## src/rtl/md_issue_pkg.sv

```systemverilog
// Shared definitions for the multiply/divide issue controller: FSM encoding,
// exception writeback constants and payload structs.
package md_issue_pkg;

  localparam int unsigned DATA_W          = 32;
  localparam int unsigned REG_W           = 5;
  localparam int unsigned WDOG_W          = 6;
  localparam int unsigned TIMEOUT_CYC_DEF = 48;

  localparam logic [1:0] ST_IDLE  = 2'd0;
  localparam logic [1:0] ST_START = 2'd1;
  localparam logic [1:0] ST_BUSY  = 2'd2;
  localparam logic [1:0] ST_DONE  = 2'd3;

  localparam logic [REG_W-1:0]  RSTATUS_REG = 5'd30;
  localparam logic [DATA_W-1:0] EXC_MULT    = 32'd4;
  localparam logic [DATA_W-1:0] EXC_DIV     = 32'd5;

  // Operation captured at accept time
  typedef struct packed {
    logic [DATA_W-1:0] op_a;
    logic [DATA_W-1:0] op_b;
    logic [REG_W-1:0]  rd;
    logic              is_div;
  } md_req_t;

  // Writeback payload
  typedef struct packed {
    logic [DATA_W-1:0] data;
    logic [REG_W-1:0]  rd;
    logic              exception;
  } wb_pkt_t;

  // Exception completion: status register gets the cause code of the op kind
  function automatic wb_pkt_t exc_wb(input logic is_div);
    wb_pkt_t pkt;
    pkt.data      = is_div ? EXC_DIV : EXC_MULT;
    pkt.rd        = RSTATUS_REG;
    pkt.exception = 1'b1;
    return pkt;
  endfunction

endpackage

```

## src/rtl/md_issue_ctrl_if.sv

```systemverilog
// Execute-stage, multiplier/divider and writeback signals of md_issue_ctrl.
// slave is the controller's view, master the surrounding pipeline/unit view.
interface md_issue_ctrl_if;
  import md_issue_pkg::*;

  logic              x_valid;
  logic              x_is_mult;
  logic              x_is_div;
  logic [DATA_W-1:0] x_opA;
  logic [DATA_W-1:0] x_opB;
  logic [REG_W-1:0]  x_rd;

  logic [DATA_W-1:0] md_opA;
  logic [DATA_W-1:0] md_opB;
  logic              md_ctrl_MULT;
  logic              md_ctrl_DIV;
  logic [DATA_W-1:0] md_result;
  logic              md_exception;
  logic              md_resultRDY;

  logic              stall;
  logic              wb_valid;
  logic [REG_W-1:0]  wb_rd;
  logic [DATA_W-1:0] wb_data;
  logic              wb_exception;

  modport slave (
    input  x_valid, x_is_mult, x_is_div, x_opA, x_opB, x_rd,
    input  md_result, md_exception, md_resultRDY,
    output md_opA, md_opB, md_ctrl_MULT, md_ctrl_DIV,
    output stall, wb_valid, wb_rd, wb_data, wb_exception
  );

  modport master (
    output x_valid, x_is_mult, x_is_div, x_opA, x_opB, x_rd,
    output md_result, md_exception, md_resultRDY,
    input  md_opA, md_opB, md_ctrl_MULT, md_ctrl_DIV,
    input  stall, wb_valid, wb_rd, wb_data, wb_exception
  );

endinterface

```

## src/rtl/md_watchdog.sv

```systemverilog
// BUSY-cycle watchdog; only built when MD_TIMEOUT_EN is defined.
// expired flags the LIMIT-th consecutive enabled cycle.
`ifdef MD_TIMEOUT_EN
module md_watchdog
  import md_issue_pkg::*;
#(
  parameter int unsigned LIMIT = TIMEOUT_CYC_DEF
) (
  input  logic clock,
  input  logic reset,
  input  logic en,
  input  logic clear,
  output logic expired
);

  logic [WDOG_W-1:0] count;

  always_ff @(posedge clock) begin
    if (reset || clear) begin
      count <= '0;
    end else if (en) begin
      count <= count + WDOG_W'(1);
    end
  end

  // Combinational so the abort lands on the same edge as a late RDY would
  assign expired = en & (count == WDOG_W'(LIMIT - 1));

endmodule
`endif

```

## src/rtl/md_issue_ctrl.sv

```systemverilog
// Issue controller sequencing one multiply/divide at a time and returning its
// result to writeback. Define MD_TIMEOUT_EN to abort ops stuck in BUSY.
module md_issue_ctrl
  import md_issue_pkg::*;
#(
  parameter int unsigned TIMEOUT_CYC = TIMEOUT_CYC_DEF
) (
  input  logic           clock,
  input  logic           reset,
  md_issue_ctrl_if.slave bus
);

  if (TIMEOUT_CYC == 0 || TIMEOUT_CYC > (1 << WDOG_W)) begin : g_bad_timeout
    $error("md_issue_ctrl: TIMEOUT_CYC must be in 1..64");
  end

  logic [1:0] state, state_d;
  md_req_t    req_q, req_d;
  wb_pkt_t    wb_q, wb_d;
  logic       mult_q, mult_d;
  logic       div_q, div_d;
  logic       wb_valid_q, wb_valid_d;

  logic       req_present_c;
  logic       accept_c;
  logic       is_div_c;
  logic       busy_c;
  logic       abort_c;

  // Both kind bits set resolves to multiply
  assign is_div_c      = bus.x_is_div & ~bus.x_is_mult;
  assign req_present_c = bus.x_valid & (bus.x_is_mult | bus.x_is_div);
  assign accept_c      = req_present_c & ((state == ST_IDLE) | (state == ST_DONE));
  assign busy_c        = (state == ST_BUSY);

`ifdef MD_TIMEOUT_EN
  logic wdog_expired;

  md_watchdog #(
    .LIMIT (TIMEOUT_CYC)
  ) u_watchdog (
    .clock   (clock),
    .reset   (reset),
    .en      (busy_c),
    .clear   (~busy_c),
    .expired (wdog_expired)
  );

  assign abort_c = wdog_expired;
`else
  assign abort_c = 1'b0;
`endif

  // State and registered outputs
  always_ff @(posedge clock) begin
    if (reset) begin
      state      <= ST_IDLE;
      req_q      <= '0;
      wb_q       <= '0;
      mult_q     <= 1'b0;
      div_q      <= 1'b0;
      wb_valid_q <= 1'b0;
    end else begin
      state      <= state_d;
      req_q      <= req_d;
      wb_q       <= wb_d;
      mult_q     <= mult_d;
      div_q      <= div_d;
      wb_valid_q <= wb_valid_d;
    end
  end

  // Next state and next output values
  always_comb begin
    state_d    = state;
    req_d      = req_q;
    wb_d       = wb_q;
    mult_d     = 1'b0;
    div_d      = 1'b0;
    wb_valid_d = 1'b0;

    unique case (state)
      ST_IDLE, ST_DONE: begin
        if (accept_c) begin
          req_d   = '{op_a: bus.x_opA, op_b: bus.x_opB, rd: bus.x_rd, is_div: is_div_c};
          mult_d  = ~is_div_c;
          div_d   = is_div_c;
          state_d = ST_START;
        end else begin
          state_d = ST_IDLE;
        end
      end
      ST_START: begin
        state_d = ST_BUSY;
      end
      ST_BUSY: begin
        if (bus.md_resultRDY) begin
          state_d    = ST_DONE;
          wb_valid_d = 1'b1;
          if (bus.md_exception) begin
            wb_d = exc_wb(req_q.is_div);
          end else begin
            wb_d = '{data: bus.md_result, rd: req_q.rd, exception: 1'b0};
          end
        end else if (abort_c) begin
          state_d    = ST_DONE;
          wb_valid_d = 1'b1;
          wb_d       = exc_wb(req_q.is_div);
        end
      end
      default: begin
        state_d = ST_IDLE;
      end
    endcase
  end

  // Pipeline freeze: in flight, or a request arriving while IDLE/DONE
  assign bus.stall        = (state == ST_START) | busy_c | accept_c;

  assign bus.md_opA       = req_q.op_a;
  assign bus.md_opB       = req_q.op_b;
  assign bus.md_ctrl_MULT = mult_q;
  assign bus.md_ctrl_DIV  = div_q;

  assign bus.wb_valid     = wb_valid_q;
  assign bus.wb_rd        = wb_q.rd;
  assign bus.wb_data      = wb_q.data;
  assign bus.wb_exception = wb_q.exception;

endmodule

```

## src/flat_wrapper.sv

```systemverilog
// flat-port wrapper written by rule: the top's interface ports become plain ports
module md_issue_ctrl_flat import md_issue_pkg::*;
#(
  parameter int unsigned TIMEOUT_CYC = TIMEOUT_CYC_DEF
)
  (clock, reset, bus_x_valid, bus_x_is_mult, bus_x_is_div, bus_x_opA, bus_x_opB, bus_x_rd, bus_md_result, bus_md_exception, bus_md_resultRDY, bus_md_opA, bus_md_opB, bus_md_ctrl_MULT, bus_md_ctrl_DIV, bus_stall, bus_wb_valid, bus_wb_rd, bus_wb_data, bus_wb_exception);
  md_issue_ctrl_if bus_i ();
  input  logic clock;
  input  logic reset;
  input wire logic [$bits(bus_i.x_valid)-1:0] bus_x_valid;
  input wire logic [$bits(bus_i.x_is_mult)-1:0] bus_x_is_mult;
  input wire logic [$bits(bus_i.x_is_div)-1:0] bus_x_is_div;
  input wire logic [$bits(bus_i.x_opA)-1:0] bus_x_opA;
  input wire logic [$bits(bus_i.x_opB)-1:0] bus_x_opB;
  input wire logic [$bits(bus_i.x_rd)-1:0] bus_x_rd;
  input wire logic [$bits(bus_i.md_result)-1:0] bus_md_result;
  input wire logic [$bits(bus_i.md_exception)-1:0] bus_md_exception;
  input wire logic [$bits(bus_i.md_resultRDY)-1:0] bus_md_resultRDY;
  output wire logic [$bits(bus_i.md_opA)-1:0] bus_md_opA;
  output wire logic [$bits(bus_i.md_opB)-1:0] bus_md_opB;
  output wire logic [$bits(bus_i.md_ctrl_MULT)-1:0] bus_md_ctrl_MULT;
  output wire logic [$bits(bus_i.md_ctrl_DIV)-1:0] bus_md_ctrl_DIV;
  output wire logic [$bits(bus_i.stall)-1:0] bus_stall;
  output wire logic [$bits(bus_i.wb_valid)-1:0] bus_wb_valid;
  output wire logic [$bits(bus_i.wb_rd)-1:0] bus_wb_rd;
  output wire logic [$bits(bus_i.wb_data)-1:0] bus_wb_data;
  output wire logic [$bits(bus_i.wb_exception)-1:0] bus_wb_exception;
  assign bus_i.x_valid = bus_x_valid;
  assign bus_i.x_is_mult = bus_x_is_mult;
  assign bus_i.x_is_div = bus_x_is_div;
  assign bus_i.x_opA = bus_x_opA;
  assign bus_i.x_opB = bus_x_opB;
  assign bus_i.x_rd = bus_x_rd;
  assign bus_i.md_result = bus_md_result;
  assign bus_i.md_exception = bus_md_exception;
  assign bus_i.md_resultRDY = bus_md_resultRDY;
  assign bus_md_opA = bus_i.md_opA;
  assign bus_md_opB = bus_i.md_opB;
  assign bus_md_ctrl_MULT = bus_i.md_ctrl_MULT;
  assign bus_md_ctrl_DIV = bus_i.md_ctrl_DIV;
  assign bus_stall = bus_i.stall;
  assign bus_wb_valid = bus_i.wb_valid;
  assign bus_wb_rd = bus_i.wb_rd;
  assign bus_wb_data = bus_i.wb_data;
  assign bus_wb_exception = bus_i.wb_exception;
  md_issue_ctrl #(.TIMEOUT_CYC(TIMEOUT_CYC)) u_core (.clock(clock), .reset(reset), .bus(bus_i));
endmodule
```

## config.mk

```make
export PLATFORM = ihp-sg13g2
export DESIGN_NAME = md_issue_ctrl_flat
export DESIGN_NICKNAME = d
export VERILOG_FILES = /design/src/rtl/md_issue_pkg.sv /design/src/rtl/md_issue_ctrl_if.sv /design/src/rtl/md_watchdog.sv /design/src/rtl/md_issue_ctrl.sv /design/src/flat_wrapper.sv
export SDC_FILE = /design/constraint.sdc
export NUM_CORES = 1
export LEC_CHECK = 0
export BUFFER_PORTS_ARGS = -buffer_cell sg13g2_buf_4
export CAP_MARGIN = 20
export CELL_PAD_IN_SITES_DETAIL_PLACEMENT = 1
export CELL_PAD_IN_SITES_GLOBAL_PLACEMENT = 1
export CORE_AREA = 18 18 214 178
export DETAILED_ROUTE_END_ITERATION = 7
export DIE_AREA = 0 0 232 196
export PLACE_DENSITY = 0.73
export SETUP_SLACK_MARGIN = 0.5
export SYNTH_ARGS = -nofsm -noshare
export SYNTH_HDL_FRONTEND = slang
export SYNTH_SLANG_ARGS = --single-unit
```

## constraint.sdc

```tcl
create_clock -name clock -period 1.1 [get_ports clock]
set_input_delay 0 -clock clock [delete_from_list [all_inputs] [get_ports clock]]
set_output_delay 0 -clock clock [all_outputs]
set_load 0.005 [all_outputs]
```

# Word-level counts from Yosys, hierarchy flattened

Index checks and enable logic that the tools add are counted.

Output and inout bits: 106
Register bits after elaboration: 113
Input bits: 108
Word-level logic and storage cells: 40

Reduce and logical (&&, ||, !) cells: 6
Equal/unequal tests: 4
Bitwise operators: 12
Muxes and demuxes: 7

Operators with widths:

| cell                                                                   | count |
|---|---|
| 38-bit 2-to-1 mux                                                      | 2 |
| 2-bit one-hot mux with 3 select lines                                  | 1 |
| 1-bit inverter                                                         | 5 |
| 2-bit equality test (second input constant)                            | 2 |
| 1-bit OR                                                               | 4 |
| 2-bit AND reduction                                                    | 2 |
| 2-bit OR reduction                                                     | 2 |
| 1-bit AND                                                              | 3 |
| 1-bit 2-to-1 mux                                                       | 3 |
| 3-bit OR reduction                                                     | 1 |
| 2-bit by 1-bit equality test with 1-bit output (second input constant) | 1 |
| 2-bit zero test                                                        | 1 |
| 2-bit 2-to-1 mux                                                       | 1 |
| 2-bit != test (second input constant)                                  | 1 |

# Logic depth before layout (Yosys ltp)

Gate-level depths: netlist (run 1).

Depth after elaboration: 5
Depth in mapped cells: 6
Gate-level depth less buffers: 3

# Worst setup path before layout (run 1)

OpenSTA, ideal clock, no wires.

Kind: reg2reg
From: reg u_core.state[1]
To: reg u_core.req_q (netlist bit u_core.bus.md_opA[31])
Setup time: 118 ps
Buffers on the path: 2
Slack: 217 ps
Period minus slack after synthesis: 883 ps
Stages on the path, launching flop included: 6
Arrival time: 765 ps
Data required time: 982 ps
Path through: dfrbpq_1 > xor2_1 > nor2_2 > buf_8 > buf_16 > mux2_1

Word-level cells in the longest chain between the ends: 4
Elaborated cells on any way between the ends: 6
Classes of those cells: 1 x eq/ne; 2 x bitwise; 3 x reduce/logical

Ends and longest elaborated chain:

| item                                                          | line                                     | RTL |
|---|---|---|
| from (decl)                                                   | md_issue_ctrl.sv:17                      | `logic [1:0] state, state_d;` |
| from (signal assigned)                                        | md_issue_ctrl.sv:64                      | `state <= state_d;` |
| 2-bit equality test / 2-bit zero test (equally long branches) | md_issue_ctrl.sv:33, md_issue_ctrl.sv:82 |  |
| 1-bit OR                                                      | md_issue_ctrl.sv:33                      | `assign accept_c = req_present_c & ((state == ST_IDLE) \| (state == ST_DONE));` |
| 1-bit AND                                                     | md_issue_ctrl.sv:33                      |  |
| 2-bit AND reduction (no line) *                               | n/a                                      |  |
| to (signal assigned)                                          | md_issue_ctrl.sv:65                      | `req_q <= req_d;` |
| to (decl)                                                     | md_issue_ctrl.sv:18                      | `md_req_t req_q, req_d;` |

Every way passes the cells marked *; elsewhere a longest branch is shown, timed or not.
A chain may end at the register's enable or synchronous reset.

# Worst setup path after layout (run 1)

From: reg u_core.state[0]
To: reg u_core.wb_q (netlist bit u_core.bus.wb_data[31])

Word-level cells in the longest chain between the ends: 2

Ends and longest elaborated chain:

| item                          | line                | RTL |
|---|---|---|
| 2-bit equality test           | md_issue_ctrl.sv:82 | `unique case (state)` |
| 2-bit AND reduction (no line) | n/a                 |  |
| to (signal assigned)          | md_issue_ctrl.sv:66 | `wb_q <= wb_d;` |
| to (decl)                     | md_issue_ctrl.sv:19 | `wb_pkt_t wb_q, wb_d;` |

No other way between the ends.

==> flow_metrics.env, run 1 <==
export IMPL_vias_after_detailed_routing=5442
export IMPL_cts_root_buf="buf_8"
export IMPL_i_o_buffers=213
export IMPL_cell_type_contributing_the_most_total_cell_area_after_synthesis="dfrbpq_1"
export IMPL_grt_overflow_total=0
export IMPL_synthToLayoutAreaGrowth_pct=89.3
export IMPL_multiInputGateArea_sq_um=4070
export IMPL_worst_pin_slew_ns=0.197
export IMPL_gr_usage_all_layers_pct=9.58
export IMPL_die_height_um=196
export IMPL_fp_row_count=42
export IMPL_crit_required_ns=1.33
export IMPL_number_of_antenna_violations_at_the_first_check_in_global_routing=0
export IMPL_ys_seq_elements=113
export IMPL_cts_sinks=113
export IMPL_portion_of_the_post_synthesis_area_used_by_sequential_elements_pct=52.4
export IMPL_failed_checks="max-fanout violations"
export IMPL_num_tap_cells=0
export IMPL_synthDominantCellAreaShare_pct=52.4
export IMPL_detail_route_wl_per_cell_um=29.4
export IMPL_via_count_of_the_first_global_routing_pass=6138
export IMPL_drive_above_1_share_pct=39.0
export IMPL_whs_ns=0.0587
export IMPL_seqCellArea_sq_um=5730
export IMPL_cts_buffer_depth=3
export IMPL_path_clk_slew_ns=0.02
export IMPL_unrepaired_setup_endpoints_after_global_routing="yes"
export IMPL_fin_nets=1231
export IMPL_power_density_nw_per_um2=724
export IMPL_timing_critical_path_fanout_max=8
export IMPL_finalHoldViolCount=0
export IMPL_detailedPlacementHpwl_um=20200
export IMPL_synth_area_per_cell_sq_um=17.9
export IMPL_cts_htree_levels=5
export IMPL_fillerInstances=1820
export IMPL_initial_core_util_pct=34.0
export IMPL_ys_types=21
export IMPL_i_o_pin_cnt=214
export IMPL_grt_max_degree=17
export IMPL_crit_path_end_kind="register"
export IMPL_power_leakage_nw=827
export IMPL_timing_setup_tns_ns=0
export IMPL_area_of_the_die_sq_um=45500
export IMPL_status="finished with violations"
export IMPL_crit_arrival_ns=1.19
export IMPL_dr_first_iter_drc_count=274
export IMPL_antennaDiodeCount=0
export IMPL_vdd_ir_drop_worst_v=0.0123
export IMPL_core_region_area_sq_um=31000
export IMPL_vias_per_cell=4.79
export IMPL_period_share_pct=87.0
export IMPL_mappedNetlistArea_sq_um=10600
export IMPL_cap_viol_max_count=0
export IMPL_power_mw=14.5
export IMPL_cts_buffers=49
export IMPL_max_freq_mhz=1040
export IMPL_total_iterations_of_the_first_detailed_routing_run=4
export IMPL_clock_tree_from_tritoncts="built"
export IMPL_fin_crit_period_ns=0.958
export IMPL_insertion_delay_ns=0.36
export IMPL_remaining_drc_errors=0
export IMPL_finalWeightedCongestion=0.578
export IMPL_grt_first_pass_wirelength_um=49000
export IMPL_final_max_slew_viol_count=0
export IMPL_max_slew_margin_pct=92.1
export IMPL_finalSetupViolCount=0
export IMPL_yosys_warnings=1
export IMPL_worst_clock_skew_ns=0.00608
export IMPL_ant_nets=0
export IMPL_routed_wirelength_um=33400
export IMPL_synth_area_top_cells="dfrbpq_1, nor2b_1, mux2_1"
export IMPL_drv_fanout=1
export IMPL_hp_class="in -> reg"
export IMPL_critical_path_class="reg -> reg"
export IMPL_die_x_um=232
export IMPL_netlist_instances=589
export IMPL_critPathLaunchType="register"
state kept, by name (all words and copies together) (netlist names), 2 cells and up:
name,count
u_core.state,2
u_core.bus.md_opB,32
u_core.bus.wb_data,32
u_core.bus.wb_rd,5
u_core.req_q,6
u_core.bus.md_opA,32
cell usage in the layout, fill, tap and decap left out, drive strengths merged:
cell / count
a21oi: 31
and2: 1
buf: 421
dfrbpq: 113
dlygate4sd2: 1
dlygate4sd3: 104
inv: 16
mux2: 71
nand2: 32
nand2b: 33
nand3b: 1
nor2: 4
nor2b: 177
nor3: 12
o21ai: 3
or4: 1
tiehi: 113
xnor2: 1
xor2: 1
through the flow:
step / util, % / instance area (sq um) / instances / worst slack (ns)
detailed placement: 45.4 / 14100 / 879 / 0.0842
finish: 64.4 / 20000 / 1136 / 0.142
CTS: 63.0 / 19600 / 1108 / 0.145
global placement: 45.4 / 14100 / 879 / 0.109
floorplan: - / 11500 / 701 / 0.231
global route: 64.4 / 20000 / 1136 / 0.0863
cell families (layout without fill, tap and decap cells):
family,count (synthesis),in the layout,synth area share (%)
other,1,113,0.0688
and+or+nand+nor,261,261,21.9
DFF,113,113,52.4
buffers and inverters,107,542,10.1
xor gates and xnor gates,2,2,0.275
AOI/OAI and AO/OA,34,34,2.92
muxes,71,71,12.2
path summary, 6_finish.rpt:
| check | start | end | depth (start not counted) | slack [ns] |
|---|---|---|---|---|
| worst max-delay path | u_core.state[0] | u_core.bus.wb_data[31] | 6 | 0.14 |
| worst min-delay path | bus_md_exception | u_core.bus.wb_data[25] | 5 | 0.06 |
| worst max register to register | u_core.state[0] | u_core.bus.wb_data[31] | 6 | 0.14 |
| worst min register to register | u_core.bus.wb_data[11] | u_core.bus.wb_data[11] | 2 | 0.33 |
critical path, stage by stage (launching register included):
cell and delay [ns]:
dfrbpq_2 0.19, nand3b_1 0.15, buf_8 0.14, buf_16 0.08
buf_8 0.08, nand2b_1 0.10, a21oi_1 0.08
repair_timing:
item,CTS,global route
hold buffers,105,0
pin swaps,28,5
hold endpoints to repair,104,0
gates resized for setup,272,30
endpoints found under the setup margin,218,219
setup buffers,60,28
cell usage after synthesis (all sizes together):
master / count
inv: 1
nand2b: 33
o21ai: 3
nand2: 32
mux2: 71
a21oi: 31
dfrbpq: 113
tiehi: 1
and2: 1
nand3b: 1
nor2b: 177
nor3: 12
or4: 1
xor2: 1
xnor2: 1
buf: 106
nor2: 4
layer usage:
layer / global-route usage, % / vias up / routed length (um)
Metal1: - / 2880 / -
Metal4: 0.0672 / 0 / 316
Metal2: 25.8 / 2516 / 20000
Metal5: 0 / - / 0
Metal3: 13.8 / 46 / 13100
area by class of cell:
type	instances	share of cell area [%]
timing repair buffer	477	38.9
sequential	113	28.7
multi-input combinational	368	20.4
clock buffer	49	7.53
tie	113	4.10
clock inverter	15	0.409
inverter	1	0.0272
report_power, final:
part / switching [mW] / internal, mW
registers: 0.151 / 5.99
clock network: 1.75 / 4.34
logic: 0.660 / 1.58
total: 2.56 / 11.9
No activity file was read; power rests on OpenSTA's default activity.
==> inputs of run 2 (changes only) <==
- HOLD_SLACK_MARGIN: default -> 0.06
==> run 2 against run 1 <==
Net effect: register-to-register slack got worse by 0.02 ns; the run still ends with max-fanout violations unresolved; hold slack improved by 0.011 ns; maximum frequency decreased by 2.1%; critical path type unchanged; critical endpoint is now u_core.bus.wb_data[25]; largest cell class unchanged; largest power group unchanged.
==> flow_metrics.env, run 2 (synthesis gave the netlist of run 1 again) <==
export IMPL_status="finished with violations"
export IMPL_failed_checks="max-fanout violations"
export IMPL_mostFrequentLayoutCell="nor2b_1"
export IMPL_worstReg2RegStart="u_core.state[0]"
export IMPL_grt_max_degree=17
export IMPL_via_count_of_the_first_global_routing_pass=6143
export IMPL_crit_required_ns=1.32
export IMPL_hold_path_startpoint="bus_x_valid"
export IMPL_most_common_layout_cells="nor2b_1, buf_8, tiehi"
export IMPL_seqCellArea_sq_um=5730
export IMPL_critPathLaunchType="register"
export IMPL_cts_root_buf="buf_8"
export IMPL_vias_per_cell=4.76
export IMPL_detail_route_wl_per_cell_um=29.1
export IMPL_remaining_drc_errors=0
export IMPL_detailedPlacementHpwl_um=20200
export IMPL_fillerInstances=1818
export IMPL_power_mw=14.5
export IMPL_i_o_buffers=213
export IMPL_area_of_the_die_sq_um=45500
export IMPL_fin_crit_period_ns=0.978
export IMPL_power_leakage_nw=820
export IMPL_max_freq_mhz=1020
export IMPL_dr_first_iter_drc_count=212
export IMPL_vias_after_detailed_routing=5437
export IMPL_ant_nets=0
export IMPL_fp_row_count=42
export IMPL_critical_path_start="u_core.state[0]"
export IMPL_initial_core_util_pct=34.0
export IMPL_antennaDiodeCount=0
export IMPL_drive_above_1_share_pct=39.1
export IMPL_period_share_pct=88.9
export IMPL_grt_first_pass_wirelength_um=48900
export IMPL_cts_sinks=113
export IMPL_total_iterations_of_the_first_detailed_routing_run=4
export IMPL_routed_wirelength_um=33200
export IMPL_finalSetupViolCount=0
export IMPL_critical_path_class="reg -> reg"
export IMPL_timing_critical_path_fanout_max=8
export IMPL_insertion_delay_ns=0.37
export IMPL_grt_overflow_total=0
export IMPL_unrepaired_setup_endpoints_after_global_routing="yes"
export IMPL_finalWeightedCongestion=0.578
export IMPL_clock_tree_from_tritoncts="built"
export IMPL_die_height_um=196
export IMPL_final_max_slew_viol_count=0
export IMPL_cts_buffer_depth=3
export IMPL_multiInputGateArea_sq_um=4080
export IMPL_worst_clock_skew_ns=0.00781
export IMPL_worst_pin_slew_ns=0.197
export IMPL_gr_usage_all_layers_pct=9.55
export IMPL_hp_class="in -> reg"
export IMPL_hold_buffers=108
export IMPL_power_density_nw_per_um2=721
export IMPL_synthToLayoutAreaGrowth_pct=90.1
export IMPL_max_slew_margin_pct=92.1
export IMPL_finalHoldViolCount=0
export IMPL_number_of_antenna_violations_at_the_first_check_in_global_routing=0
export IMPL_drv_fanout=1
export IMPL_crit_path_end_kind="register"
export IMPL_timing_setup_tns_ns=0
export IMPL_i_o_pin_cnt=214
export IMPL_fin_nets=1237
export IMPL_die_x_um=232
export IMPL_num_tap_cells=0
export IMPL_cts_htree_levels=5
export IMPL_cap_viol_max_count=0
export IMPL_core_region_area_sq_um=31000
export IMPL_crit_arrival_ns=1.20
export IMPL_path_clk_slew_ns=0.03
export IMPL_cts_buffers=49
export IMPL_vdd_ir_drop_worst_v=0.0123
run 2: cell types whose count changed in the layout (fill, tap and decap cells not counted), sizes merged:
cell         before  now
buf             421  424
dlygate4sd3     104  107
run 2: worst paths after layout:
path / endpoint / slack [ns] / depth (start not counted)
hold reg to reg: u_core.bus.wb_data[12] / 0.32 / 2
hold / removal: u_core.bus.md_ctrl_MULT / 0.07 / 5
setup reg to reg: u_core.bus.wb_data[25] / 0.12 / 6
setup / recovery: u_core.bus.wb_data[25] / 0.12 / 6
run 2: layout make-up:
class / count / area share (%)
Sequential cell: 113 / 28.5
Multi-Input combinational cell: 368 / 20.4
Tie cell: 113 / 4.09
Clock inverter: 15 / 0.407
Timing Repair Buffer: 483 / 39.1
Inverter: 1 / 0.0271
Clock buffer: 49 / 7.49
run 2: per-layer routing:
metal | wire length [um] | track usage [%]
Metal5 | 21 | 0
Metal2 | 19900 | 25.7
Metal3 | 12900 | 13.8
Metal4 | 314 | 0.115
run 2: report_power, final:
part	total, mW	internal (mW)	switching (mW)
Clock	6.09	4.34	1.74
Sequential	6.14	5.99	0.151
Combinational	2.25	1.59	0.658
Total	14.5	11.9	2.55
run 2: critical path, stage by stage (launching register included):
cell      delay [ns]
dfrbpq_2        0.19
nand3b_1        0.15
buf_8           0.14
buf_16          0.08
buf_8           0.08
nand2b_1        0.09
a21oi_1         0.11
run 2: metrics by stage:
step	setup slack (ns)	std cells	utilization (%)	hold slack, ns	area (sq um)
floorplan	0.231	701	-	0.147	11500
global placement	0.109	879	45.4	0.230	14100
detailed placement	0.0842	879	45.4	0.226	14100
CTS	0.145	1111	63.2	0.0410	19600
global route	0.0863	1142	64.7	0.0572	20100
finish	0.122	1142	64.7	0.0693	20100
run 2: timing repair:
action / in CTS / in global routing
gates resized for setup: 272 / 33
hold endpoints to repair: 107 / 1
endpoints found under the setup margin: 218 / 219
setup buffers: 60 / 31
pin swaps: 28 / 5
==> inputs of run 3 (changes only) <==
- clock period: 1.1 -> 1.3 ns (I/O delays scaled with it)
==> run 3 against run 2 <==
Net effect: the run still ends with max-fanout violations unresolved; utilization fell by 6.0 points; global-route usage fell by 1.1 points; highest routed layer is now Metal4; die area did not move; cell count fell by 6.2%; hold slack improved by 0.0038 ns; sequential share of layout area rose by 1.9 points; combinational power fell by 26%.
==> flow_metrics.env, run 3 (synthesis gave the netlist of run 1 again) <==
export IMPL_synthToLayoutAreaGrowth_pct=72.4
export IMPL_vdd_ir_drop_worst_v=0.00638
export IMPL_area_of_the_die_sq_um=45500
export IMPL_detailedPlacementHpwl_um=20400
export IMPL_intPower_mw=9.83
export IMPL_i_o_buffers=213
export IMPL_mostFrequentLayoutCell="buf_4"
export IMPL_i_o_pin_cnt=214
export IMPL_num_tap_cells=0
export IMPL_power_density_nw_per_um2=652
export IMPL_core_region_area_sq_um=31000
export IMPL_die_x_um=232
export IMPL_cts_buffers=49
export IMPL_drive_above_1_share_pct=29.8
export IMPL_insertion_delay_ns=0.36
export IMPL_remaining_drc_errors=0
export IMPL_cts_htree_levels=5
export IMPL_initial_core_util_pct=34.0
export IMPL_final_max_slew_viol_count=0
export IMPL_cts_buffer_depth=3
export IMPL_dr_first_iter_drc_count=157
export IMPL_grt_max_degree=17
export IMPL_worst_pin_slew_ns=0.211
export IMPL_failed_checks="max-fanout violations"
export IMPL_placed_cells=879
export IMPL_worst_clock_skew_ns=0.00353
export IMPL_path_clk_slew_ns=0.02
export IMPL_total_iterations_of_the_first_detailed_routing_run=4
export IMPL_hp_class="in -> reg"
export IMPL_clock_tree_from_tritoncts="built"
export IMPL_power_leakage_nw=897
export IMPL_power_frac_clock_pct=43.0
export IMPL_cap_viol_max_count=0
export IMPL_fin_crit_period_ns=1.02
export IMPL_finalHoldViolCount=0
export IMPL_finalWorstSetupSlack_ns=0.279
export IMPL_number_of_antenna_violations_at_the_first_check_in_global_routing=0
export IMPL_crit_path_end_kind="register"
export IMPL_timing_setup_tns_ns=0
export IMPL_finalWeightedCongestion=0.572
export IMPL_multiInputGateArea_sq_um=4000
export IMPL_period_share_pct=78.6
export IMPL_postLayoutCellArea_sq_um=18200
export IMPL_unrepaired_setup_endpoints_after_global_routing="yes"
export IMPL_drv_fanout=1
export IMPL_net_switching_power_mw=2.03
export IMPL_vias_after_detailed_routing=5092
export IMPL_instances_no_fill=1071
export IMPL_crit_required_ns=1.54
export IMPL_dp_slack_ns=0.00320
export IMPL_p_sw_share_pct=17.1
export IMPL_max_slew_margin_pct=91.6
export IMPL_grt_first_pass_wirelength_um=44000
export IMPL_critPathLaunchType="register"
export IMPL_status="finished with violations"
export IMPL_detail_route_wl_per_cell_um=27.1
export IMPL_fp_row_count=42
export IMPL_most_common_layout_cells="buf_4, nor2b_1, tiehi"
export IMPL_p_comb_share_pct=14.0
export IMPL_timing_critical_path_fanout_max=8
export IMPL_p_seq_share_pct=43.0
export IMPL_power_mw=11.9
export IMPL_ant_nets=0
export IMPL_via_count_of_the_first_global_routing_pass=5808
export IMPL_fin_nets=1166
export IMPL_max_freq_mhz=979
export IMPL_placement_cell_area_sq_um=14000
export IMPL_die_height_um=196
export IMPL_antennaDiodeCount=0
export IMPL_gr_usage_all_layers_pct=8.49
export IMPL_critical_path_class="reg -> reg"
export IMPL_cts_sinks=113
export IMPL_finalSetupViolCount=0
export IMPL_crit_arrival_ns=1.27
export IMPL_fillerInstances=1890
export IMPL_routed_wirelength_um=29000
export IMPL_grt_overflow_total=0
export IMPL_cts_root_buf="buf_8"
export IMPL_vias_per_cell=4.75
export IMPL_seqCellArea_sq_um=5540
run 3: changes by cell type in the layout (fill, tap and decap cells not counted), sizes merged:
cell	change
dlygate4sd2	+1
buf	-72
run 3: repair_timing:
action,in CTS,in global routing
setup buffers,11,8
resized for setup,47,33
endpoints found under the hold margin,109,0
endpoints found under the setup margin,110,113
hold buffers,109,0
pin swaps,5,11
run 3: cell type report:
type                            instances  share of cell area, %
Timing Repair Buffer                  412                   34.3
Tie cell                              113                   4.51
Sequential cell                       113                   30.4
Inverter                                1                 0.0399
Clock buffer                           49                   8.27
Multi-Input combinational cell        368                   22.0
Clock inverter                         15                  0.449
run 3: per-layer routing:
layer | GRT usage (%) | vias up | wire [um] | share of wire, %
Metal5 | 0 | - | 0 | 0
Metal4 | 0 | 0 | 150 | 0.52
Metal3 | 13.0 | 24 | 12100 | 42
Metal2 | 21.9 | 2309 | 16800 | 58
Metal1 | - | 2759 | - | -
run 3: path summary, 6_finish.rpt:
kind | slack (ns) | to | startpoint | cells after the start
worst max-delay path | 0.28 | u_core.bus.md_opA[23] | u_core.state[0] | 7
worst min-delay path | 0.07 | u_core.bus.wb_data[21] | reset | 4
worst min register to register | 0.30 | u_core.bus.wb_data[7] | u_core.bus.wb_data[7] | 2
worst max register to register | 0.28 | u_core.bus.md_opA[23] | u_core.state[0] | 7
run 3: stage by stage:
step,hold WS (ns),util (%)
floorplan,0.147,-
global placement,0.226,45.2
detailed placement,0.228,45.2
CTS,0.0639,57.5
global route,0.0875,58.7
finish,0.0731,58.7
run 3: power groups by stage:
stage	clock network (mW)	logic (mW)	registers, mW
6_report	5.10	1.66	5.10
5_1_grt	5.36	1.77	5.12
4_1_cts	5.17	1.53	5.10
3_5_place_dp	0	1.16	5.14
3_3_place_gp	0	1.13	5.13
2_1_floorplan	0	0.772	5.09
run 3: worst max-delay path: stages (launching register included):
cell and delay [ns]:
dfrbpq_2 0.18, xor2_1 0.13, nor2_2 0.10, buf_2 0.10
buf_8 0.09, buf_16 0.08, buf_16 0.07, mux2_1 0.16
